==> config.mk <==
export PLATFORM = asap7
export DESIGN_NAME = alu_op_sequencer
export DESIGN_NICKNAME = d
export VERILOG_FILES = /design/src/rtl/alu_op_sequencer.sv
export SDC_FILE = /design/constraint.sdc
export NUM_CORES = 1
export LEC_CHECK = 0
export BUFFER_PORTS_ARGS = -buffer_cell BUFx2_ASAP7_75t_R
export CORE_MARGIN = 2.5
export CORE_UTILIZATION = 48
export CORNER = BC
export DETAILED_ROUTE_END_ITERATION = 8
export PLACE_DENSITY_LB_ADDON = 0.25
export SLEW_MARGIN = 20
export SYNTH_ARGS = -nofsm -noshare
export SYNTH_HDL_FRONTEND = slang
export SYNTH_SLANG_ARGS = --single-unit
==> constraint.sdc <==
# times in ps, capacitances in fF
create_clock -name clk -period 275 [get_ports clk]
set_input_delay 41.25 -clock clk [delete_from_list [all_inputs] [get_ports clk]]
set_output_delay 41.25 -clock clk [all_outputs]
set_load 1 [all_outputs]
==> src/rtl/alu_op_sequencer.sv <==
// ============================================================================
// alu_op_sequencer : captures A, B and opcode on load strobes, primes the ALU
//                    opcode lines, waits a settle window and registers ALU F.
// Revision        : 1.0
// ============================================================================
`default_nettype none

module alu_op_sequencer #(
  parameter int DW     = 2,
  parameter int FW     = 3,
  parameter int SETTLE = 2
) (
  input  logic          clk,
  input  logic          rst,
  input  logic [DW-1:0] sw_in,
  input  logic [2:0]    op_in,
  input  logic          load,
  input  logic          res_ack,
  output logic          alu_c,
  output logic [1:0]    alu_s,
  output logic [DW-1:0] alu_a,
  output logic [DW-1:0] alu_b,
  input  logic [FW-1:0] alu_f,
  output logic [FW-1:0] result,
  output logic          res_valid,
  output logic          busy,
  output logic [1:0]    step
);

  localparam int CW = 4;

  typedef enum logic [2:0] {
    S_IDLE   = 3'd0,
    S_HAVE_A = 3'd1,
    S_HAVE_B = 3'd2,
    S_PRIME  = 3'd3,
    S_SETTLE = 3'd4,
    S_DONE   = 3'd5
  } state_t;

  state_t        state_q;
  logic [2:0]    opreg_q;
  logic [2:0]    op_lines_q;
  logic [DW-1:0] a_q;
  logic [DW-1:0] b_q;
  logic [CW-1:0] cnt_q;
  logic [FW-1:0] result_q;
  logic          valid_q;
  logic          busy_q;
  logic [1:0]    step_q;

  // step/busy are updated alongside each transition so they track the state
  // without an extra cycle of lag.
  always_ff @(posedge clk) begin
    if (rst) begin
      state_q    <= S_IDLE;
      opreg_q    <= '0;
      op_lines_q <= '0;
      a_q        <= '0;
      b_q        <= '0;
      cnt_q      <= '0;
      result_q   <= '0;
      valid_q    <= 1'b0;
      busy_q     <= 1'b0;
      step_q     <= 2'd0;
    end else begin
      case (state_q)
        S_IDLE: begin
          if (load) begin
            a_q     <= sw_in;
            state_q <= S_HAVE_A;
            step_q  <= 2'd1;
          end
        end
        S_HAVE_A: begin
          if (load) begin
            b_q     <= sw_in;
            state_q <= S_HAVE_B;
            step_q  <= 2'd2;
          end
        end
        S_HAVE_B: begin
          if (load) begin
            // Drive the complement first so the ALU always sees an opcode edge.
            opreg_q    <= op_in;
            op_lines_q <= ~op_in;
            state_q    <= S_PRIME;
            step_q     <= 2'd3;
            busy_q     <= 1'b1;
          end
        end
        S_PRIME: begin
          op_lines_q <= opreg_q;
          cnt_q      <= CW'(SETTLE - 1);
          state_q    <= S_SETTLE;
        end
        S_SETTLE: begin
          if (cnt_q != '0) begin
            cnt_q <= cnt_q - 1'b1;
          end else begin
            result_q <= alu_f;
            valid_q  <= 1'b1;
            busy_q   <= 1'b0;
            state_q  <= S_DONE;
          end
        end
        S_DONE: begin
          if (load) begin
            valid_q <= 1'b0;
            a_q     <= sw_in;
            state_q <= S_HAVE_A;
            step_q  <= 2'd1;
          end else if (res_ack) begin
            valid_q <= 1'b0;
            state_q <= S_IDLE;
            step_q  <= 2'd0;
          end
        end
        default: begin
          state_q <= S_IDLE;
          valid_q <= 1'b0;
          busy_q  <= 1'b0;
          step_q  <= 2'd0;
        end
      endcase
    end
  end

  assign alu_c     = op_lines_q[2];
  assign alu_s     = op_lines_q[1:0];
  assign alu_a     = a_q;
  assign alu_b     = b_q;
  assign result    = result_q;
  assign res_valid = valid_q;
  assign busy      = busy_q;
  assign step      = step_q;

endmodule

`default_nettype wire
**Word-level counts from Yosys, hierarchy flattened**

Cells that the tools add are included.

- Bitwise gates (word level): 5
- $add $sub $neg: 1
- Reductions and logical operators: 18
- Eq/ne operators: 11
- Mux-type cells: 24

Operators with widths:

| cell | number |
|---|---|
| 2-to-1 mux 3 bit | 7 |
| case mux 3 bit (6 select lines) | 1 |
| AND reduction 2 bit | 6 |
| 2-to-1 mux 2 bit | 5 |
| != test 2 bit, second input constant | 5 |
| case mux 2 bit (5 select lines) | 1 |
| AND reduction 5 bit | 2 |
| case mux 4 bit (2 select lines) | 1 |
| OR reduction 4 bit | 2 |
| == test 3 x 2 -> 1 bit, second input constant | 2 |
| == test 3 bit, second input constant | 2 |
| case mux 1 bit (3 select lines) | 2 |
| case mux 3 bit (2 select lines) | 1 |
| AND reduction 3 bit | 2 |
| 2-to-1 mux 1 bit | 5 |
| 2-to-1 mux 4 bit | 1 |
| inverter 1 bit | 4 |
| nonzero test 2 bit | 2 |
| nonzero test 4 bit | 1 |
| OR reduction 2 bit | 2 |
| subtractor 4 x 1 -> 4 bit, second input constant | 1 |
| == test 3 x 1 -> 1 bit, second input constant | 1 |
| zero test 3 bit | 1 |
| != test 3 bit, second input constant | 1 |
| inverter 3 bit | 1 |

- Output and inout port bits: 14
- Register bits after elaboration: 24
- Bits of input ports: 12
- Logic and storage cells: 69

**Longest topological paths before layout**

Gate-level depths: netlist of run 1.

- Word-level depth: 4
- Mapped depth: 6
- Gate-level depth less buffers: 5

**Worst setup path before layout of run 1**

OpenSTA, ideal clock, no wires.

- Path kind: register to register
- Start: register state_q[0]
- End: register opreg_q[0]
- Setup time: 15.2 ps
- Data arrival time: 149.8 ps
- Stages on the path, launching flop included: 6
- Period minus slack after synthesis: 165.0 ps
- Path buffers: 1
- Setup slack: 110.0 ps
- Path through: DFFHQNx1 BUFx2 NAND2x1 OR3x1 NAND2x1 OA211x2

- Cells in the longest elaborated chain, start to end: 2

RTL lines:

| what | RTL line | source |
|---|---|---|
| from (decl) | 41 | `state_t state_q;` |
| from (signal assigned) | 56 | `state_q <= S_IDLE;` |
| from (signal assigned) | 71 | `state_q <= S_HAVE_A;` |
| from (signal assigned) | 78 | `state_q <= S_HAVE_B;` |
| == test 3 x 2 -> 1 bit | 67 | `case (state_q)` |
| AND reduction 2 bit (no line) | - |  |
| to (signal assigned) | 85 | `opreg_q <= op_in;` |
| to (decl) | 42 | `logic [2:0] opreg_q;` |

Every way passes these cells.
A chain may end at the register's enable or synchronous reset.

**Worst setup path after layout of run 1**

- Start: register state_q[2]
- End: register cnt_q[2]

- Cells in the longest elaborated chain, start to end: 3
- Elaborated cells on any way between the ends: 6
- Those cells by class: 3 x eq/ne; 1 x mux; 2 x reduce/logical

RTL lines:

| what | RTL line | source |
|---|---|---|
| == test 3 bit or == test 3 x 2 -> 1 bit (tied branches) | 67 |  |
| != test 2 bit (no line) or nonzero test 2 bit (tied branches) | - |  |
| AND reduction 2 bit (no line) | - |  |
| to (signal assigned) | 94 | `cnt_q <= CW'(SETTLE - 1);` |
| to (signal assigned) | 99 | `cnt_q <= cnt_q - 1'b1;` |
| to (decl) | 46 | `logic [CW-1:0] cnt_q;` |

Parallel ways exist; a longest one is shown, timed or not.

==> flow_metrics.tcl, run 1 <==
set metrics [dict create \
    io_pins 26 \
    synth_top_area_share_pct 40.0 \
    final_cells 207 \
    path_clk_slew_ps 29 \
    worstMarginPinSlew_ps 79.8 \
    layout_common_cells "28 x BUFx2, 24 x DFFHQNx1, 21 x INVx1" \
    dr.first_iter.drc_count 58 \
    rsz0062_at_grt "false" \
    cp-start-kind "register" \
    cts_setup_buffers 0 \
    yosys.area_share.xor_xnor_pct 0.916 \
    synth_area_sq_um 17.5 \
    grt_max_degree 19 \
    drt-wirelength-per-cell_um 1.63 \
    ys_seq_area_share_pct 40.0 \
    nFillCells 175 \
    drv_slew 0 \
    hp-start "rst" \
    hold_viol 0 \
    io_buffers 25 \
    ant_nets 0 \
    place_hpwl_um 257 \
    grt_overflow_total 0 \
    cts_buffer_depth 2 \
    fin_crit_sh_pct 73.9 \
    start_util_pct 51.5 \
    drive_above_1_share_pct 34.5 \
    fmax_ghz 4.92 \
    setup.worst_path.start "state_q[2]" \
    clkSinkCount 24 \
    synth.distinct_cells 24 \
    vdd_ir_drop_max_v 0.00304 \
    min_path_cells 2 \
    grt_pass1_vias 1123 \
    r2r-start "state_q[2]" \
    layout-area-overhead-vs-synth_pct 16.9 \
    skew_ps 3.54 \
    critPathMaxFanout 13 \
    yosys.area.top_type "DFFHQNx1" \
    maxCapViolations 0 \
    yosys.area_share.simple_pct 21.3 \
    fin_setup_tns_ps 0 \
    row_count 21 \
    synth_flop_cell "DFFHQNx1" \
    finalHoldWorstSlack_ps 18.0 \
    synth-async-reset-ratio_pct 0 \
    regToRegEndpoint "cnt_q[2]" \
    reg2regPathDepth 5 \
    wl_um 338 \
    status "completed" \
    coreArea_sq_um 34.0 \
    dpl.cell_count 203 \
    total_power_uw 288 \
    cts_tree "done" \
    worstSetupEndpointType "register" \
    synth_cells 141 \
    synthAdderAreaFrac_pct 0 \
    power_density_nw_per_um2 14100 \
    min_to "op_lines_q[2]" \
    yosysWarnings 1 \
    fp.dieH_um 11.0 \
    finish.utilization_pct 60.2 \
    hold_path.class "in2reg" \
    hold_buffers 0 \
    vias 1284 \
    root_buffer "BUFx2" \
    cp.required_ps 305 \
    clock_latency_ps 37 \
    via_per_inst 6.20 \
    diodes 0 \
    worstPathArrival_ps 233 \
    grt_usage_pct 3.33 \
    setup_violations 0 \
    final_nets 178 \
    maxSlewHeadroom_pct 75.1 \
    post_cts_resized 0 \
    place.gp.congestion 0.473 \
    reg2reg_setup_slack_ps 72 \
    avgSynthCellArea_sq_um 0.124 \
    synth_comb_area_leader "compound AO/OA/AOI/OAI gates" \
    synth_nets 153 \
    min_period_ps 203 \
    synth-seq-cells 24 \
    die_area_sq_um 122 \
    drc_errors 0 \
    synth_compound_area_share_pct 29.2 \
    grt_pass1_wl_um 536 \
    leakagePower_uw 0.0123 \
    cts_buffers 3 \
    drt_pass1_iterations 3 \
    ys_top_cells_by_area "DFFHQNx1 40%, OA211x2 10%, NAND2x1 9.0%" \
    layout_commonest_cell "BUFx2" \
    die_x_um 11.0 \
    h-tree-depth 1 \
    critical_path_class "reg2reg" \
]
-- critical path: stages, from the launching register on --
cell	delay (ps)
DFFHQNx1	72
INVx3	27
AND3x4	30
AND4x1	30
AND3x1	20
OR2x2	14
-- sequential cells by signal, indices dropped and copies added (netlist names) --
name and count:
alu_a 2, alu_b 2, busy 1, cnt_q 4, op_lines_q 3, opreg_q 3
res_valid 1, result 3, state_q 3, step 2
-- metrics by stage --
step / worst slack (ps) / cell area, sq um
final: 71.8 / 20.5
after global routing: 69.5 / 20.5
after CTS: 75.3 / 20.5
after detailed placement: 73.7 / 20.1
after global placement: 78.4 / 20.1
after floorplan: 110 / 17.5
-- cells by family (layout without fill, tap and decap cells) --
| logic type | Yosys count | in the layout |
|---|---|---|
| simple gates | 41 | 41 |
| xor+xnor | 1 | 1 |
| buf+inv | 28 | 52 |
| compound gates | 47 | 47 |
| flops | 24 | 24 |
-- how the worst max path moves through the flow --
stage,endpoint,slack (ps),cells after the start
4_1_cts,cnt_q[2],75,5
6_report,cnt_q[2],72,5
5_1_grt,cnt_q[2],69,5
3_3_place_gp,state_q[0],78,5
3_5_place_dp,state_q[0],74,5
2_1_floorplan,opreg_q[0],110,5
-- Yosys cell counts, drive strengths merged (2+ instances only) --
library cell and number:
AND2 2, DFFHQN 24, AND3 7, OA211 15, OR3 7, AO21 16
NOR2 3, OAI21 3, NAND2 18, OR2 2, AOI21 5, INV 22
BUF 6, OA21 4
-- power by group --
part	internal (uW)	switching (uW)
combinational	36.0	34.1
sequential	145	8.86
clock	23.7	40.3
total	205	83.3
-- cell type report --
| cell class | instances | area (sq um) | share of cell area [%] |
|---|---|---|---|
| multi-input cells | 89 | 9.01 | 44.0 |
| flip-flops and latches | 24 | 7.00 | 34.2 |
| repair buffers | 26 | 1.91 | 9.33 |
| well taps | 42 | 1.22 | 5.98 |
| inverters | 22 | 0.991 | 4.84 |
| clock buffers | 4 | 0.335 | 1.64 |
-- metal layers --
layer | global-route usage (%) | share of wire, % | wire length [um] | up-vias
M7 | 0 | 0 | 0 | -
M6 | 0 | 0 | 0 | 0
M5 | 1.33 | 4.7 | 16 | 0
M4 | 1.99 | 10 | 35 | 21
M3 | 5.81 | 46 | 154 | 55
M2 | 7.24 | 39 | 132 | 681
M1 | - | - | - | 527
No activity file was read; power rests on OpenSTA's default activity.
==> run 2, diff against run 1 <==
- ABC_AREA: not set -> 1
- clock period: 275 -> 169 ps (I/O delays scaled with it)
==> run 2 against run 1 <==
- design area is 21% higher
- via count increased by 9.0%
- global-route usage rose by 0.064 points
- clock power up 64%
- die area increased by 9.4%
- largest cell class unchanged
- clock-buffer cell count unchanged
- routed wire length increased by 7.7%
- largest power group is now combinational logic
- first-iteration DRC count down 53%
- synthesized cell count is 19% higher
- core utilization up 1.1 points
- maximum frequency rose by 23%
==> flow_metrics.tcl, run 2 <==
set metrics [dict create \
    root_buffer "BUFx2" \
    avgSynthCellArea_sq_um 0.122 \
    setup_violations 0 \
    power_density_nw_per_um2 33300 \
    grt_overflow_total 0 \
    wl_um 364 \
    placed_cell_area_sq_um 24.1 \
    dr_wl_m3_um 178 \
    synth.most_common_cell "INVx1" \
    cts_tree "done" \
    maxCapViolations 0 \
    layout-area-overhead-vs-synth_pct 20.1 \
    path_clk_slew_ps 32 \
    synth.distinct_cells 24 \
    grt_max_degree 15 \
    largest_reg_flops 4 \
    finalHoldWorstSlack_ps 1.29 \
    drt_pass1_iterations 2 \
    grt_pass1_vias 1400 \
    min_period_ps 165 \
    finish.utilization_pct 61.3 \
    yosysWarnings 1 \
    start_util_pct 51.1 \
    hold_path.class "in2reg" \
    yosys-top-cells-count "32 x INVx1, 24 x DFFHQNx1, 20 x AOI21x1" \
    setup.worst_path.start "state_q[0]" \
    synth_flop_cell "DFFHQNx1" \
    cp.required_ps 199 \
    cts_buffers 3 \
    worstMarginPinSlew_ps 64.9 \
    fin_setup_tns_ps 0 \
    hold_buffers 0 \
    place_hpwl_um 312 \
    ys_seq_area_share_pct 34.0 \
    cts_buffer_depth 2 \
    drt-wirelength-per-cell_um 1.46 \
    wl_m2_um 137 \
    drive_above_1_share_pct 35.5 \
    layout_common_cells "31 x INVx1, 28 x BUFx2, 23 x DFFHQNx1" \
    fin_crit_sh_pct 97.5 \
    leakagePower_uw 0.0152 \
    vdd_ir_drop_max_v 0.00898 \
    synth-async-reset-ratio_pct 0 \
    dr_wl_m4_um 29 \
    maxSlewHeadroom_pct 79.7 \
    fp.dieH_um 11.5 \
    h-tree-depth 1 \
    row_count 23 \
    grt_pass1_wl_um 607 \
    drc_errors 0 \
    io_buffers 25 \
    io_pins 26 \
    reg2reg_setup_slack_ps 4 \
    hold_viol 0 \
    synth_top_area_share_pct 34.0 \
    worstSetupEndpointType "register" \
    coreArea_sq_um 40.2 \
    vias 1400 \
    hp-start "sw_in[0]" \
    clkSinkCount 24 \
    grt_usage_pct 3.39 \
    critical_path_class "reg2reg" \
    layout_commonest_cell "INVx1" \
    via_per_inst 5.62 \
    die_area_sq_um 133 \
    synth_area_sq_um 20.6 \
    total_power_uw 821 \
    top_register "cnt_q" \
    dr.first_iter.drc_count 27 \
    ant_nets 0 \
    yosys.area.top_type "DFFHQNx1" \
    synth_nets 180 \
    worstPathArrival_ps 195 \
    r2r-start "state_q[0]" \
    ys_top_cells_by_area "DFFHQNx1 34%, AOI21x1 11%, INVx1 6.8%" \
    synth_cells 168 \
    fin_area_sq_um 24.7 \
    fmax_ghz 6.07 \
    rsz0062_at_grt "true" \
    clock_latency_ps 37 \
    synth-seq-cells 24 \
    diodes 0 \
    place.gp.congestion 0.507 \
    die_x_um 11.5 \
    status "completed" \
    critPathMaxFanout 7 \
    drv_slew 0 \
    final_nets 216 \
    cp-start-kind "register" \
    skew_ps 4.02 \
]
==> run 2: cell count changes in the layout (fill, tap and decap cells not counted), moves of 5 or more <==
cell     before  now
AOI21x1       5   20
OA211x2      15    3
INVx1        21   31
BUFx3         1   10
OAI21x1       3   12
AO21x1       16    8
NOR2x1        3   11
OR3x1         7    0
OA21x2        4    9
==> run 2: layout make-up <==
type | instances | area (sq um)
Clock buffer | 4 | 0.335
Fill cell | 217 | 15.6
Inverter | 36 | 1.69
Multi-Input combinational cell | 102 | 11.3
Sequential cell | 24 | 7.01
Tap cell | 46 | 1.34
Timing Repair Buffer | 37 | 2.99
==> run 2: layer usage <==
layer,track usage (%),up-vias,part of all wire (%)
M7,0,-,0
M6,0,0,0
M5,1.39,0,5.2
M4,1.51,20,8.0
M3,6.64,50,49
M2,6.97,731,38
M1,-,599,-
==> run 2: worst paths after layout <==
check          endpoint  depth (start not counted)
max          state_q[0]                          7
min            alu_a[0]                          3
max reg2reg  state_q[0]                          7
min reg2reg    alu_a[1]                          1
==> run 2: critical path, stage by stage, from the launching register on <==
cell      delay, ps
DFFHQNx1         47
BUFx6f           20
INVx2             9
AND3x1           24
AOI21x1          18
NAND2x2          18
OAI21x1          12
NOR2x2            8
==> run 2: cells by family (layout without fill, tap and decap cells) <==
logic type	Yosys count	after routing	synth area share [%]
flip-flops	24	24	34.0
AO/OA/AOI/OAI	52	52	27.7
AND/OR/NAND/NOR	49	49	26.4
adder cells (fa/ha/maj)	1	1	0.638
buffers and inverters	42	77	11.2
==> run 2: metrics by stage <==
| stage | worst slack [ps] | cells |
|---|---|---|
| 2_1_floorplan | 6.25 | 168 |
| 3_3_place_gp | -0.752 | 243 |
| 3_5_place_dp | -2.45 | 243 |
| 4_1_cts | 1.87 | 247 |
| 5_1_grt | -1.92 | 249 |
| 6_report | 4.21 | 249 |
==> run 2: where the power goes <==
part           internal, uW  total (uW)  switching (uW)
clock                  38.5         105            66.8
combinational           181         408             227
sequential              283         307            24.1
==> run 2: timing repair <==
item / in CTS / in global routing
gates resized for setup: 1 / 2
endpoints found under the setup margin: 5 / 9
pin swaps: 0 / 2
gates cloned: 0 / 0
setup buffers: 0 / 2
==> run 3, diff against run 2 <==
- CORE_UTILIZATION: 48 -> 60
- clock period: 169 -> 202 ps (I/O delays scaled with it)
==> run 3 against run 2 <==
- first-iteration DRC count decreased by 41%
- power decreased by 21%
- critical path type unchanged
- sequential share of layout area increased by 1.4 points
- largest cell class unchanged
- sequential power decreased by 14%
- critical endpoint is now cnt_q[0]
==> flow_metrics.tcl, run 3 (synthesized netlist as in run 2, its figures left out) <==
set metrics [dict create \
    hold_path.class "in2reg" \
    vias 1384 \
    setup.worst_path.start "state_q[2]" \
    root_buffer "BUFx2" \
    final_nets 207 \
    grt_pass1_vias 1325 \
    dr_wl_m4_um 38 \
    setup_violations 0 \
    crit_path_frequent_cell "NAND2x1" \
    clock_latency_ps 37 \
    die_x_um 10.9 \
    path_clk_slew_ps 31 \
    dr.first_iter.drc_count 16 \
    hp-start "sw_in[0]" \
    grt_overflow_total 0 \
    max_stage_delay_ps 64 \
    path_buf_inv 2 \
    fin_crit_sh_pct 93.0 \
    place.gp.congestion 0.488 \
    crit_cells 7 \
    layout-area-overhead-vs-synth_pct 14.2 \
    fin_area_sq_um 23.5 \
    maxSlewHeadroom_pct 79.5 \
    leakagePower_uw 0.0138 \
    hold_viol 0 \
    drc_errors 0 \
    io_buffers 25 \
    wl_m2_um 136 \
    grt_usage_pct 3.81 \
    worstSetupEndpointType "register" \
    worstMarginPinSlew_ps 65.5 \
    rsz0062_at_grt "false" \
    fin_setup_tns_ps 0 \
    post_cts_resized 0 \
    diodes 0 \
    placed_cell_area_sq_um 23.2 \
    drv_slew 0 \
    finalHoldWorstSlack_ps 5.42 \
    cp.required_ps 228 \
    clkSinkCount 24 \
    wl_um 356 \
    largest_reg_flops 4 \
    min_period_ps 188 \
    skew_ps 3.41 \
    grt_max_degree 17 \
    critical_path_class "reg2reg" \
    crit_chain "INVx5 -> NOR2x1 -> NAND2x1 -> OAI21x1 -> INVx1 -> NAND2x1 -> AOI21x1" \
    cts_tree "done" \
    drt_pass1_iterations 2 \
    min_path_cells 3 \
    worstPathArrival_ps 214 \
    h-tree-depth 1 \
    dr_wl_m3_um 167 \
    grt_pass1_wl_um 605 \
    row_count 20 \
    cts_buffers 3 \
    crit_family "flip-flops" \
    power_density_nw_per_um2 27600 \
    drive_above_1_share_pct 31.4 \
    via_per_inst 5.91 \
    cts_setup_buffers 0 \
    maxCapViolations 0 \
    fp.dieH_um 10.9 \
    ant_nets 0 \
    nFillCells 166 \
    cts_buffer_depth 2 \
    start_util_pct 65.9 \
    layout_common_cells "32 x INVx1, 28 x BUFx2, 24 x DFFHQNx1" \
    r2r-start "state_q[2]" \
    drt-wirelength-per-cell_um 1.52 \
    io_pins 26 \
    reg2regPathDepth 7 \
    hold_buffers 0 \
    multi_input_area_sq_um 11.3 \
    dpl.cell_count 230 \
    critical_path.slowest_cell "DFFHQNx1" \
    critPathMaxFanout 8 \
    top_register "cnt_q" \
    regArea_sq_um 7.00 \
    fmax_ghz 5.32 \
    die_area_sq_um 118 \
    vdd_ir_drop_max_v 0.0131 \
    place_hpwl_um 303 \
    coreArea_sq_um 31.2 \
    status "completed" \
    cp-start-kind "register" \
    final_cells 234 \
    layout_commonest_cell "INVx1" \
]
[run 3: metrics by stage]
stage	worst slack (ps)	util, %	total power (uW)
2_1_floorplan	39.2	-	533
3_3_place_gp	17.0	74.3	571
3_5_place_dp	14.1	74.3	576
4_1_cts	16.1	75.2	650
5_1_grt	7.47	75.2	670
6_report	14.2	75.2	647
[run 3: layer usage]
| layer | GRT usage (%) | part of all wire [%] |
|---|---|---|
| M7 | 0 | 0 |
| M6 | 0 | 0 |
| M5 | 1.12 | 3.9 |
| M4 | 1.86 | 11 |
| M3 | 7.31 | 47 |
| M2 | 8.22 | 38 |
[run 3: power by group]
part | switching, uW | leakage [uW] | internal [uW]
registers | 28.9 | 0.00392 | 236
logic | 176 | 0.00970 | 125
clock network | 57.3 | 0.000179 | 23.3
total | 262 | 0.0138 | 385
[run 3: tightest hold or removal path, cell delays in order]
cell and delay, ps:
BUFx2 12, OAI21x1 8, AOI21x1 6
[run 3: worst paths after layout]
kind                                  to  slack [ps]
worst max-delay path            cnt_q[0]          14
worst min register to register  alu_b[1]          37
worst max register to register  cnt_q[0]          14
worst min-delay path            alu_a[0]           5
[run 3: final cells by class]
type / count / share of cell area, %
multi-input cells: 102 / 48.0
flip-flops and latches: 24 / 29.8
repair buffers: 28 / 8.88
inverters: 36 / 7.14
well taps: 40 / 4.97
clock buffers: 3 / 0.932
clock inverters: 1 / 0.311
